<file path="src/rtl/imem_loader_pkg.sv">
// imem_loader_pkg: shared states and constants for the instruction-memory boot loader.
package imem_loader_pkg;
    localparam int HDR_BYTES     = 2;
    localparam int MAX_WORDS_DEF = 256;
    typedef enum logic [2:0] {
        S_IDLE,
        S_LEN_HI,
        S_LEN_LO,
        S_DATA_HI,
        S_DATA_LO,
        S_DONE,
        S_ERROR
`ifdef IMEM_LOADER_CHECKSUM_EN
        , S_CHECK
`endif
    } state_e;
endpackage

</file>
<file path="src/rtl/imem_loader_if.sv">
// imem_loader_if: byte-stream input and instruction-memory write port of the loader.
interface imem_loader_if #(parameter int ADDR_W = 16);
    logic              in_valid;
    logic [7:0]        in_data;
    logic              in_ready;
    logic              imem_we;
    logic [ADDR_W-1:0] imem_addr;
    logic [15:0]       imem_wdata;
    modport master (output in_valid, in_data, input in_ready, imem_we, imem_addr, imem_wdata);
    modport slave  (input in_valid, in_data, output in_ready, imem_we, imem_addr, imem_wdata);
endinterface

</file>
<file path="src/rtl/imem_loader_byte_pair_assembler.sv">
// byte_pair_assembler: holds the high byte and emits a registered {hi, lo} word with a one-cycle valid pulse.
module byte_pair_assembler (
    input  logic        clock,
    input  logic        reset,
    input  logic        clr_i,
    input  logic        hi_we_i,
    input  logic        lo_we_i,
    input  logic [7:0]  data_i,
    output logic        valid_o,
    output logic [15:0] word_o
);
    logic [7:0]  hi_q;
    logic [15:0] word_q;
    logic        valid_q;
    always_ff @(posedge clock) begin
        if (reset || clr_i) begin
            hi_q    <= '0;
            word_q  <= '0;
            valid_q <= 1'b0;
        end else begin
            if (hi_we_i) hi_q <= data_i;
            if (lo_we_i) word_q <= {hi_q, data_i};
            valid_q <= lo_we_i;
        end
    end
    assign valid_o = valid_q;
    assign word_o  = word_q;
endmodule

</file>
<file path="src/rtl/imem_loader.sv">
// imem_loader: boot-time writer of 16-bit big-endian words into instruction memory; holds the CPU until done.
// Define IMEM_LOADER_CHECKSUM_EN to require a trailing XOR byte over all data bytes.
module imem_loader
    import imem_loader_pkg::*;
#(
    parameter int MAX_WORDS = MAX_WORDS_DEF,
    parameter int ADDR_W    = 16
) (
    input  logic         clock,
    input  logic         reset,
    input  logic         start_i,
    imem_loader_if.slave bus,
    output logic         cpu_hold_o,
    output logic         done_o,
    output logic         error_o,
    output logic [15:0]  word_count_o
);
`ifdef IMEM_LOADER_CHECKSUM_EN
    localparam state_e FIN = S_CHECK;
    logic [7:0] csum_q, csum_d;
`else
    localparam state_e FIN = S_DONE;
`endif
    state_e                 state_q, state_d;
    logic [7:0]             len_hi_q, len_hi_d;
    logic [8*HDR_BYTES-1:0] len_q, len_d;
    logic [15:0]            cnt_q, cnt_d;
    logic [ADDR_W-1:0]      addr_q, addr_d;
    logic                   rdy_q, done_q, err_q, hold_q;
    logic                   xfer, restart, hi_we, lo_we, last;
    logic [15:0]            n;
    always_comb begin
        xfer     = bus.in_valid && rdy_q;
        n        = {len_hi_q, bus.in_data};
        last     = (cnt_q + 16'd1) == len_q;
        restart  = start_i && (state_q inside {S_IDLE, S_DONE, S_ERROR});
        hi_we    = xfer && state_q == S_DATA_HI;
        lo_we    = xfer && state_q == S_DATA_LO;
        state_d  = state_q;
        len_hi_d = len_hi_q;
        len_d    = len_q;
        cnt_d    = cnt_q;
        addr_d   = addr_q;
        case (state_q)
            S_IDLE, S_DONE, S_ERROR: if (start_i) state_d = S_LEN_HI;
            S_LEN_HI: if (xfer) begin
                len_hi_d = bus.in_data;
                state_d  = S_LEN_LO;
            end
            S_LEN_LO: if (xfer) begin
                len_d   = n;
                state_d = n == '0 ? FIN : 17'(n) > 17'(MAX_WORDS) ? S_ERROR : S_DATA_HI;
            end
            S_DATA_HI: if (xfer) state_d = S_DATA_LO;
            S_DATA_LO: if (xfer) begin
                addr_d  = ADDR_W'({cnt_q, 1'b0});
                cnt_d   = cnt_q + 16'd1;
                state_d = last ? FIN : S_DATA_HI;
            end
`ifdef IMEM_LOADER_CHECKSUM_EN
            S_CHECK: if (xfer) state_d = bus.in_data == csum_q ? S_DONE : S_ERROR;
`endif
            default: state_d = S_IDLE;
        endcase
        if (restart) begin
            cnt_d  = '0;
            addr_d = '0;
        end
`ifdef IMEM_LOADER_CHECKSUM_EN
        csum_d = restart ? 8'h00 : (hi_we || lo_we) ? csum_q ^ bus.in_data : csum_q;
`endif
    end
    // done waits one cycle in DONE so the final write strobe lands before the CPU is released
    always_ff @(posedge clock) begin
        if (reset) begin
            state_q  <= S_IDLE;
            len_hi_q <= '0;
            len_q    <= '0;
            cnt_q    <= '0;
            addr_q   <= '0;
            rdy_q    <= 1'b0;
            done_q   <= 1'b0;
            err_q    <= 1'b0;
            hold_q   <= 1'b1;
`ifdef IMEM_LOADER_CHECKSUM_EN
            csum_q   <= '0;
`endif
        end else begin
            state_q  <= state_d;
            len_hi_q <= len_hi_d;
            len_q    <= len_d;
            cnt_q    <= cnt_d;
            addr_q   <= addr_d;
            rdy_q    <= !(state_d inside {S_IDLE, S_DONE, S_ERROR});
            done_q   <= state_q == S_DONE && state_d == S_DONE;
            hold_q   <= !(state_q == S_DONE && state_d == S_DONE);
            err_q    <= state_d == S_ERROR;
`ifdef IMEM_LOADER_CHECKSUM_EN
            csum_q   <= csum_d;
`endif
        end
    end
    byte_pair_assembler u_asm (
        .clock   (clock),
        .reset   (reset),
        .clr_i   (restart),
        .hi_we_i (hi_we),
        .lo_we_i (lo_we),
        .data_i  (bus.in_data),
        .valid_o (bus.imem_we),
        .word_o  (bus.imem_wdata)
    );
    assign bus.in_ready  = rdy_q;
    assign bus.imem_addr = addr_q;
    assign cpu_hold_o    = hold_q;
    assign done_o        = done_q;
    assign error_o       = err_q;
    assign word_count_o  = cnt_q;
endmodule

</file>
<file path="src/flat_wrapper.sv">
// flat-port wrapper written by rule: the top's interface ports become plain ports
module imem_loader_flat import imem_loader_pkg::*;
#(
    parameter int MAX_WORDS = MAX_WORDS_DEF,
    parameter int ADDR_W    = 16
)
  (clock, reset, start_i, cpu_hold_o, done_o, error_o, word_count_o, bus_in_valid, bus_in_data, bus_in_ready, bus_imem_we, bus_imem_addr, bus_imem_wdata);
  imem_loader_if #(.ADDR_W(ADDR_W)) bus_i ();
  input  logic clock;
  input  logic reset;
  input  logic start_i;
  output logic cpu_hold_o;
  output logic done_o;
  output logic error_o;
  output logic [15:0] word_count_o;
  input wire logic [$bits(bus_i.in_valid)-1:0] bus_in_valid;
  input wire logic [$bits(bus_i.in_data)-1:0] bus_in_data;
  output wire logic [$bits(bus_i.in_ready)-1:0] bus_in_ready;
  output wire logic [$bits(bus_i.imem_we)-1:0] bus_imem_we;
  output wire logic [$bits(bus_i.imem_addr)-1:0] bus_imem_addr;
  output wire logic [$bits(bus_i.imem_wdata)-1:0] bus_imem_wdata;
  assign bus_i.in_valid = bus_in_valid;
  assign bus_i.in_data = bus_in_data;
  assign bus_in_ready = bus_i.in_ready;
  assign bus_imem_we = bus_i.imem_we;
  assign bus_imem_addr = bus_i.imem_addr;
  assign bus_imem_wdata = bus_i.imem_wdata;
  imem_loader #(.MAX_WORDS(MAX_WORDS), .ADDR_W(ADDR_W)) u_core (.clock(clock), .reset(reset), .start_i(start_i), .bus(bus_i), .cpu_hold_o(cpu_hold_o), .done_o(done_o), .error_o(error_o), .word_count_o(word_count_o));
endmodule
</file>
<file path="config.mk">
export PLATFORM = ihp-sg13g2
export DESIGN_NAME = imem_loader_flat
export DESIGN_NICKNAME = d
export VERILOG_FILES = /design/src/rtl/imem_loader_pkg.sv /design/src/rtl/imem_loader_if.sv /design/src/rtl/imem_loader_byte_pair_assembler.sv /design/src/rtl/imem_loader.sv /design/src/flat_wrapper.sv
export SDC_FILE = /design/constraint.sdc
export NUM_CORES = 1
export LEC_CHECK = 0
export ABC_AREA = 1
export BUFFER_PORTS_ARGS = -buffer_cell sg13g2_buf_1
export CAP_MARGIN = 15
export CORE_UTILIZATION = 49
export CTS_BUF_LIST = sg13g2_buf_16
export DETAILED_ROUTE_END_ITERATION = 12
export GPL_ROUTABILITY_DRIVEN = 0
export PLACE_DENSITY = 0.68
export SLEW_MARGIN = 25
export SYNTH_ARGS = -nofsm -noshare
export SYNTH_HDL_FRONTEND = slang
export SYNTH_SLANG_ARGS = --single-unit
</file>
<file path="constraint.sdc">
create_clock -name clock -period 2.2 [get_ports clock]
set_input_delay 0.44 -clock clock [delete_from_list [all_inputs] [get_ports clock]]
set_output_delay 0.44 -clock clock [all_outputs]
set_load 0.02 [all_outputs]
</file>
**Yosys cells after proc, flatten, opt, wreduce, memory -nomap -nowiden**

Cells that the tools add are included.

- Input bits: 12
- Output and inout port bits: 53
- Flip-flop bits (word level): 87

- Mux-type cells: 9
- Equal/unequal tests: 9
- Reductions and logical operators: 18
- Add/subtract/negate cells: 1
- Magnitude comparators: 1

Operators by type and width:

| operator | count |
|---|---|
| 3-bit 2-to-1 mux | 8 |
| 16-bit by 1-bit adder with 16-bit output (second input constant) | 1 |
| 16-bit == test | 1 |
| 16-bit by 9-bit > comparator with 1-bit output (second input constant) | 1 |
| 16-bit logical NOT | 1 |
| 3-bit == test (second input constant) | 5 |
| 3-bit case mux with 5 select lines | 1 |
| 3-bit by 2-bit == test with 1-bit output (second input constant) | 2 |
| 3-bit logical NOT | 2 |
| 2-bit AND reduction | 3 |
| 3-bit nonzero test | 2 |
| 1-bit logical AND | 5 |
| 3-bit by 1-bit == test with 1-bit output (second input constant) | 1 |
| 3-bit OR reduction | 1 |
| 1-bit logical NOT | 2 |
| 2-bit OR reduction | 1 |
| 1-bit logical OR | 1 |

**Logic depth before layout (Yosys ltp)**

Gate-level depths: netlist (run 1).

- Depth in word-level cells: 8
- Depth in mapped cells: 25
- Depth with buffers taken out: 24

**Modules after synthesis**

Synthesis (run 1) repeated with hierarchy kept, for this count alone.

- Cells, all modules: 572
- Area total of the unflattened synthesis: 8391.6 um^2

Modules (own cells, without submodules):

| module | seq. area each (um^2) | cells an instance | area each (um^2) | times used |
|---|---|---|---|---|
| imem_loader | 3037.3 | 408 | 5885.9 | 1 |
| byte_pair_assembler | 1224.7 | 164 | 2505.7 | 1 |

**Least setup slack after synthesis (run 1)**

Ideal clock, no wire load.

- Path type: reg2reg
- Start point: reg u_core.cnt_q[1], in the netlist u_core.word_count_o[1]
- End point: reg u_core.rdy_q, in the netlist u_core.bus.in_ready
- Clock period less this slack: 2.119 ns
- Required time: 2.082 ns
- Stages on the path, launching flop included: 20
- Path slack: 0.081 ns
- Arrival time: 2.001 ns
- Library setup time: 0.118 ns
- Cell sequence: dfrbpq_1 -> buf_16 -> nand3_1 -> nor3_2 -> nand4_1 -> nor3_2 -> nand3_1 -> nor3_2 -> nand3_1 -> nand2_2 -> nand2_2 -> nand2_1 -> nand3_1 -> nand2_2 -> nand2_2 -> nand2_2 -> nand2_2 -> nor2b_2 -> nand2_1 -> nor2b_2

- Longest elaborated chain between the ends: 8
- Elaborated cells on any way between the ends: 10

RTL lines:

| element | line | source |
|---|---|---|
| start, declared | imem_loader.sv:27 | `logic [15:0] cnt_q, cnt_d;` |
| start signal, assigned | imem_loader.sv:92 | `cnt_q <= cnt_d;` |
| 16-bit by 1-bit adder with 16-bit output (*) | imem_loader.sv:35 | `last = (cnt_q + 16'd1) == len_q;` |
| 16-bit == test (*) | imem_loader.sv:35 |  |
| 3-bit 2-to-1 mux (*) | imem_loader.sv:58 | `state_d = last ? FIN : S_DATA_HI;` |
| 3-bit 2-to-1 mux (*) | imem_loader.sv:55 | `S_DATA_LO: if (xfer) begin` |
| 3-bit case mux with 5 select lines (*) | imem_loader.sv:44 | `case (state_q)` |
| 3-bit == test / 3-bit logical NOT (equally long branches) | imem_loader.sv:94 | `rdy_q <= !(state_d inside {S_IDLE, S_DONE, S_ERROR});` |
| 3-bit nonzero test (*) | imem_loader.sv:94 |  |
| 1-bit logical NOT (*) | imem_loader.sv:94 |  |
| end signal, assigned | imem_loader.sv:94 |  |
| end, declared | imem_loader.sv:29 | `logic rdy_q, done_q, err_q, hold_q;` |

Every way passes the cells marked *; elsewhere a longest branch is shown, timed or not.
A chain may end at the register's enable or synchronous reset.

**Final worst setup path (run 1)**

- Start point: reg u_core.cnt_q[2], in the netlist u_core.word_count_o[2]
- End point: reg u_core.rdy_q, in the netlist u_core.bus.in_ready

The elaborated chain is that of the path after synthesis.

==> impl_metrics.toml, run 1 <==
[run_status]
status = "complete, but fails checks"
violations = "max-fanout violations"

[place]
dpl.cell_count = 674
numPortBuffers = 63
placed_cell_area_sq_um = 8940
post-place-ws_ns = 0.0195
hpwl_mm = 10.8

[logic_synthesis]
synthesis.area_sq_um = 7830
avgSynthCellArea_sq_um = 15.2
synth_cells = 514
seq_area_frac_synth_pct = 54.4
synth_area_leader_cell = "dfrbpq_1"
synth_cell_types = 29
ys_ff_latch = 87
yosys_warnings = 1
synthTopCellsByArea = "dfrbpq_1 54%, nand2_1 12%, a21oi_1 9.5%"
yosysTopAreaCellShare_pct = 54.4

[critical_path]
crit_type = "reg -> reg"
cp.arrival_ns = 2.21
critPathMaxFanout = 4
startpoint_type = "flop"
worstPathRequired_ns = 2.30
end_kind = "flop"

[final_layout]
antenna_cells = 0
utilization_pct = 62.9
design_area_sq_um = 9860
drive_above_1_share_pct = 5.76
layout.nets = 717
fill_cells = 855
stdcell_count = 712
synthToLayoutAreaGrowth_pct = 25.9

[sta]
drv_slew = 0
layout_setup_ws_ns = 0.0842
setup_viol = 0
hold-worst-slack_ns = 0.290
max_freq_mhz = 473
tightest_slew_ns = 0.289
rsz0062_at_grt = "yes"
skew_ns = 0.00351
min_period_over_period_pct = 96.2
fin_crit_ns = 2.12
finalHoldViolCount = 0
relSlewSlack_pct = 88.5
drv_fanout = 1

[pwr]
p_per_area_nw_per_um2 = 404
pwr-share-comb_pct = 4.4
p_sw_share_pct = 15.8
leakagePower_uw = 0.404
peakVddDrop_mv = 4.54
switchingPower_uw = 629
p_int_uw = 3360
pwr-share-clk_pct = 40.7
pwr-share-seq_pct = 54.9

[clocking]
clock_latency_ns = 0.21
clockBufferDepth = 2
cts_max_level = 4
cts_buffers = 17
cts.sinks = 87
root_buffer = "buf_16"
cts_tree = "done"
clk_pin_slew_ns = 0.02
hold_buffers = 0

[detailed_routing]
drc_errors = 0
firstDrtPassIters = 4
vias = 3723
drt_iter0_markers = 196
finalWirelength_mm = 13.9
antenna_left = 0
routed_via_density = 5.23
wire_per_inst_microns = 19.5

[grt]
grt-ovfl-total = 0
grt_antenna_before_repair = 0
grt_max_degree = 17
grt_pass1_vias = 3780
grt_first_pass_wirelength_mm = 22.8
track_usage_pct = 7.58

[floorplanning]
core_sq_um = 15700
die_x_microns = 161
initial_core_util_pct = 49.9
rows = 33
die_y_microns = 161
io_pins = 65
die_area_sq_um = 26100
tap_cells = 0

[flow_run]
maxCapViolCount = 0

[worst_hold_path]
hp-class = "reg -> reg"
==> power by group through the flow <==
stage                     clock network (uW)  logic, uW  registers (uW)
after floorplan                            0        121            2200
after detailed placement                   0        171            2200
final                                   1620        175            2190
after CTS                               1650        171            2190
after global routing                    1710        199            2190
after global placement                     0        168            2200
==> layout make-up <==
cell class / count / area (sq um) / area share [%]
Multi-Input combinational cell: 346 / 3020 / 30.6
Sequential cell: 87 / 4270 / 43.3
Clock inverter: 9 / 49.0 / 0.497
Inverter: 52 / 287 / 2.91
Clock buffer: 17 / 771 / 7.82
Tie cell: 88 / 639 / 6.48
Timing Repair Buffer: 113 / 829 / 8.41
==> path summary, 6_finish.rpt <==
kind                      startpoint                       to  slack (ns)  cells past startpoint
min          u_core.u_asm.word_o[14]  u_core.u_asm.word_o[14]        0.29                      2
min reg2reg  u_core.u_asm.word_o[14]  u_core.u_asm.word_o[14]        0.29                      2
max reg2reg   u_core.word_count_o[2]      u_core.bus.in_ready        0.08                     16
max           u_core.word_count_o[2]      u_core.bus.in_ready        0.08                     16
==> Yosys cell counts, drive strengths merged <==
library cell,count
nand4,5
a21oi,82
nand3b,1
buf,27
tiehi,1
xnor2,12
nor2b,7
inv,52
and2,1
tielo,1
a221oi,1
o21ai,37
nand3,19
and3,1
dfrbpq,87
nor4,3
nor3,8
xor2,2
nor2,23
nand2b,3
nand2,141
==> per-stage QoR <==
stage	power (uW)	setup TNS [ns]
after CTS	4010	0
after detailed placement	2380	0
after global placement	2370	0
final	3980	0
after global routing	4100	-0.367
after floorplan	2330	0
==> cells in the final DEF (no fill, tap or decap) <==
master and count:
nand2_1 130, buf_1 111, tiehi 87, dfrbpq_1 85, a21oi_1 82, inv_1 59, o21ai_1 37, nor2_1 22
nand3_1 19, buf_16 17, xnor2_1 12, nand2_2 11, nor3_1 5, nand4_1 5, nor2b_1 4, nor3_2 3
nand2b_1 3, nor2b_2 3, nor4_1 3, inv_2 2, xor2_1 2, dfrbpq_2 2, nand3b_1 1, and2_1 1
a221oi_1 1, nor2_2 1, and3_1 1, tielo 1, buf_4 1, buf_2 1
==> layer usage <==
metal | GRT usage, % | share of wire, % | routed length, microns | vias to the layer above
Metal5 | 0 | 0 | 0 | -
Metal3 | 11.2 | 42 | 5820 | 81
Metal1 | - | - | - | 2038
Metal2 | 20.0 | 55 | 7650 | 1604
Metal4 | 0.157 | 2.8 | 393 | 0
==> sequential cells by signal, indices dropped and copies added, names as in the netlist <==
signal and count:
u_core.u_asm.valid_o 1, u_core.len_q 16, u_core.error_o 1, u_core.state_q 3, u_core.u_asm.word_o 16, u_core.word_count_o 16
u_core.len_hi_q 8, u_core.bus.imem_addr 15, u_core.cpu_hold_o 1, u_core.done_o 1, u_core.u_asm.hi_q 8, u_core.bus.in_ready 1
==> logic make-up after synthesis <==
| logic type | count (synthesis) | synth area share (%) |
|---|---|---|
| AO/OA/AOI/OAI | 120 | 14.0 |
| flip-flops | 87 | 54.4 |
| XOR/XNOR | 14 | 2.59 |
| buffers and inverters | 79 | 6.86 |
| other | 2 | 0.185 |
| AND/OR/NAND/NOR | 212 | 22.0 |
==> timing repair <==
action,4_1_cts,5_1_grt
setup endpoints to repair,0,6
setup buffers,0,12
resized for setup,0,4
==> critical path: stages (launching register included) <==
cell,delay (ns)
dfrbpq_2,0.19
nand3_1,0.11
nor3_2,0.17
nand4_1,0.18
nor3_2,0.16
nand3_1,0.18
nor3_2,0.18
xnor2_1,0.18
xnor2_1,0.14
nand3_1,0.12
nand2_2,0.06
nand2_2,0.05
nand2_2,0.04
nand3_1,0.09
nand2_2,0.06
nand2_2,0.05
nor2b_2,0.04
(Power assumes the default switching activity.)
==> run 2: changes to the inputs <==
--- a/config.mk
+++ b/config.mk
@@ -13,6 +13,7 @@
 export DETAILED_ROUTE_END_ITERATION = 12
 export GPL_ROUTABILITY_DRIVEN = 0
 export PLACE_DENSITY = 0.68
+export REMOVE_ABC_BUFFERS = 1
 export SLEW_MARGIN = 25
 export SYNTH_ARGS = -nofsm -noshare
 export SYNTH_HDL_FRONTEND = slang
==> constraint.sdc (replaced) <==
create_clock -name clock -period 2.6 [get_ports clock]
set_input_delay 0.52 -clock clock [delete_from_list [all_inputs] [get_ports clock]]
set_output_delay 0.52 -clock clock [all_outputs]
set_load 0.02 [all_outputs]
==> impl_metrics.toml, run 2 (synthesized netlist as in run 1, its figures left out) <==
[clocking]
clk_pin_slew_ns = 0.02
clockBufferDepth = 2
root_buffer = "buf_16"
cts_buffers = 17
cts_max_level = 4
cts.repair.resized = 0
cts_tree = "done"
clock_latency_ns = 0.22
cts.sinks = 87

[detailed_routing]
wl_metal4_microns = 472
vias = 3689
firstDrtPassIters = 4
wl_metal2_mm = 7.68
drt_iter0_markers = 174
drc_errors = 0
finalWirelength_mm = 13.9
metal3_length_mm = 5.76
routed_via_density = 5.29
antenna_left = 0
wire_per_inst_microns = 19.9

[floorplanning]
tap_cells = 0
core_sq_um = 15700
die_y_microns = 161
io_pins = 65
die_area_sq_um = 26100
die_x_microns = 161
initial_core_util_pct = 49.9
rows = 33

[sta]
relSlewSlack_pct = 86.7
drv_fanout = 1
min_period_over_period_pct = 90.3
max_freq_mhz = 426
tightest_slew_ns = 0.334
fin_setup_tns_ns = 0
rsz0062_at_grt = "no"
skew_ns = 0.00755
drv_slew = 0
setup_viol = 0
finalHoldViolCount = 0
fin_crit_ns = 2.35

[critical_path]
crit_chain = "nand3_1 -> nor3_2 -> nand4_1 -> nor3_2 -> nand3_1 -> nor3_2 -> xnor2_1 -> xnor2_1 -> nand3_1 -> nand2_2 -> nand2_2 -> nand2_2 -> nand2_2 -> nor2b_2 -> nand2_1 -> nor2b_2"
worstPathRequired_ns = 2.70
startpoint_type = "flop"
crit_type = "reg -> reg"
r2r_end = "u_core.bus.in_ready"
crit_top_cell = "nand2_2"
cpPeakStageDelay_ns = 0.26
critPathMaxFanout = 7
regToRegStartpoint = "u_core.word_count_o[1]"
worst_path_max_delay_cell = "dfrbpq_1"
regToRegSetupSlack_ns = 0.25
cp_num_buf_inv = 0
end_kind = "flop"
cp.arrival_ns = 2.45
critical_path.top_delay_family = "simple AND/OR/NAND/NOR gates"
r2r_cells = 16

[pwr]
peakVddDrop_mv = 4.20
pwr-share-clk_pct = 40.7
p_sw_share_pct = 15.7
leakagePower_uw = 0.422
p_int_uw = 2840
pwr-share-comb_pct = 4.4
fin_total_pwr_uw = 3370
pwr-share-seq_pct = 54.9
p_per_area_nw_per_um2 = 346
switchingPower_uw = 531

[run_status]
status = "complete, but fails checks"
violations = "max-fanout violations"

[final_layout]
final_common_cell = "nand2_1"
synthToLayoutAreaGrowth_pct = 24.4
layout.nets = 703
final_cell_mix = "131 x nand2_1, 98 x buf_1, 87 x dfrbpq_1, 87 x tiehi, 82 x a21oi_1"
drive_above_1_share_pct = 5.30
antenna_cells = 0

[worst_hold_path]
hold_end = "u_core.bus.imem_addr[10]"
worstHoldStart = "u_core.bus.imem_addr[10]"
hold_depth = 2
hp-class = "reg -> reg"

[grt]
track_usage_pct = 7.63
grt_first_pass_wirelength_mm = 23.2
grt_pass1_vias = 3721
grt-ovfl-total = 0
grt_antenna_before_repair = 0
grt_max_degree = 17

[flow_run]
maxCapViolCount = 0

[place]
numPortBuffers = 63
hpwl_mm = 10.6
## run 2: tightest hold or removal path, stage by stage, from the launching register on
cell and delay [ns]:
dfrbpq_1 0.17, nand2_1 0.04, a21oi_1 0.05
## run 2: layout make-up
type | instances | area (sq um)
Tie cell | 88 | 639
Sequential cell | 87 | 4260
Multi-Input combinational cell | 346 | 3020
Clock inverter | 9 | 49.0
Inverter | 52 | 287
Fill cell | 808 | 5940
Clock buffer | 17 | 771
Timing Repair Buffer | 99 | 720
## run 2: timing repair
item                       4_1_cts  5_1_grt
hold buffers                     0        0
setup buffers                    0        2
hold endpoints to repair         0        0
setup endpoints to repair        0        1
## run 2: worst max path at each step
stage,to,start,cells after the start,slack (ns)
after floorplan,u_core.done_o,bus_in_valid,8,-0.46
after CTS,u_core.bus.in_ready,u_core.word_count_o[1],16,0.23
after global routing,u_core.bus.in_ready,u_core.word_count_o[1],16,0.03
final,u_core.bus.in_ready,u_core.word_count_o[1],16,0.25
after global placement,u_core.bus.in_ready,u_core.word_count_o[1],18,0.41
after detailed placement,u_core.bus.in_ready,u_core.word_count_o[1],16,0.25
## run 2: power groups by stage
stage	Sequential, uW	Combinational [uW]	Clock [uW]
after floorplan	1870	97.4	0
after global placement	1870	143	0
after detailed placement	1870	146	0
after CTS	1850	147	1390
after global routing	1850	170	1450
final	1850	149	1370
## run 2: per-stage QoR
stage / util, % / hold slack [ns] / cell area (sq um) / setup slack, ns / instances
CTS: 62.0 / 0.298 / 9730 / 0.229 / 696
global route: 62.1 / 0.313 / 9750 / 0.0320 / 698
global placement: 56.8 / 0.286 / 8910 / 0.411 / 670
floorplan: - / 0.277 / 8200 / -0.460 / 573
detailed placement: 56.8 / 0.289 / 8910 / 0.250 / 670
finish: 62.1 / 0.294 / 9750 / 0.251 / 698
## run 2: per-layer routing
| layer | vias up | part of all wire (%) | global-route usage (%) |
|---|---|---|---|
| Metal1 | 2007 | - | - |
| Metal4 | 0 | 3.4 | 0.226 |
| Metal2 | 1591 | 55 | 20.4 |
| Metal5 | - | 0 | 0 |
| Metal3 | 91 | 41 | 11.0 |
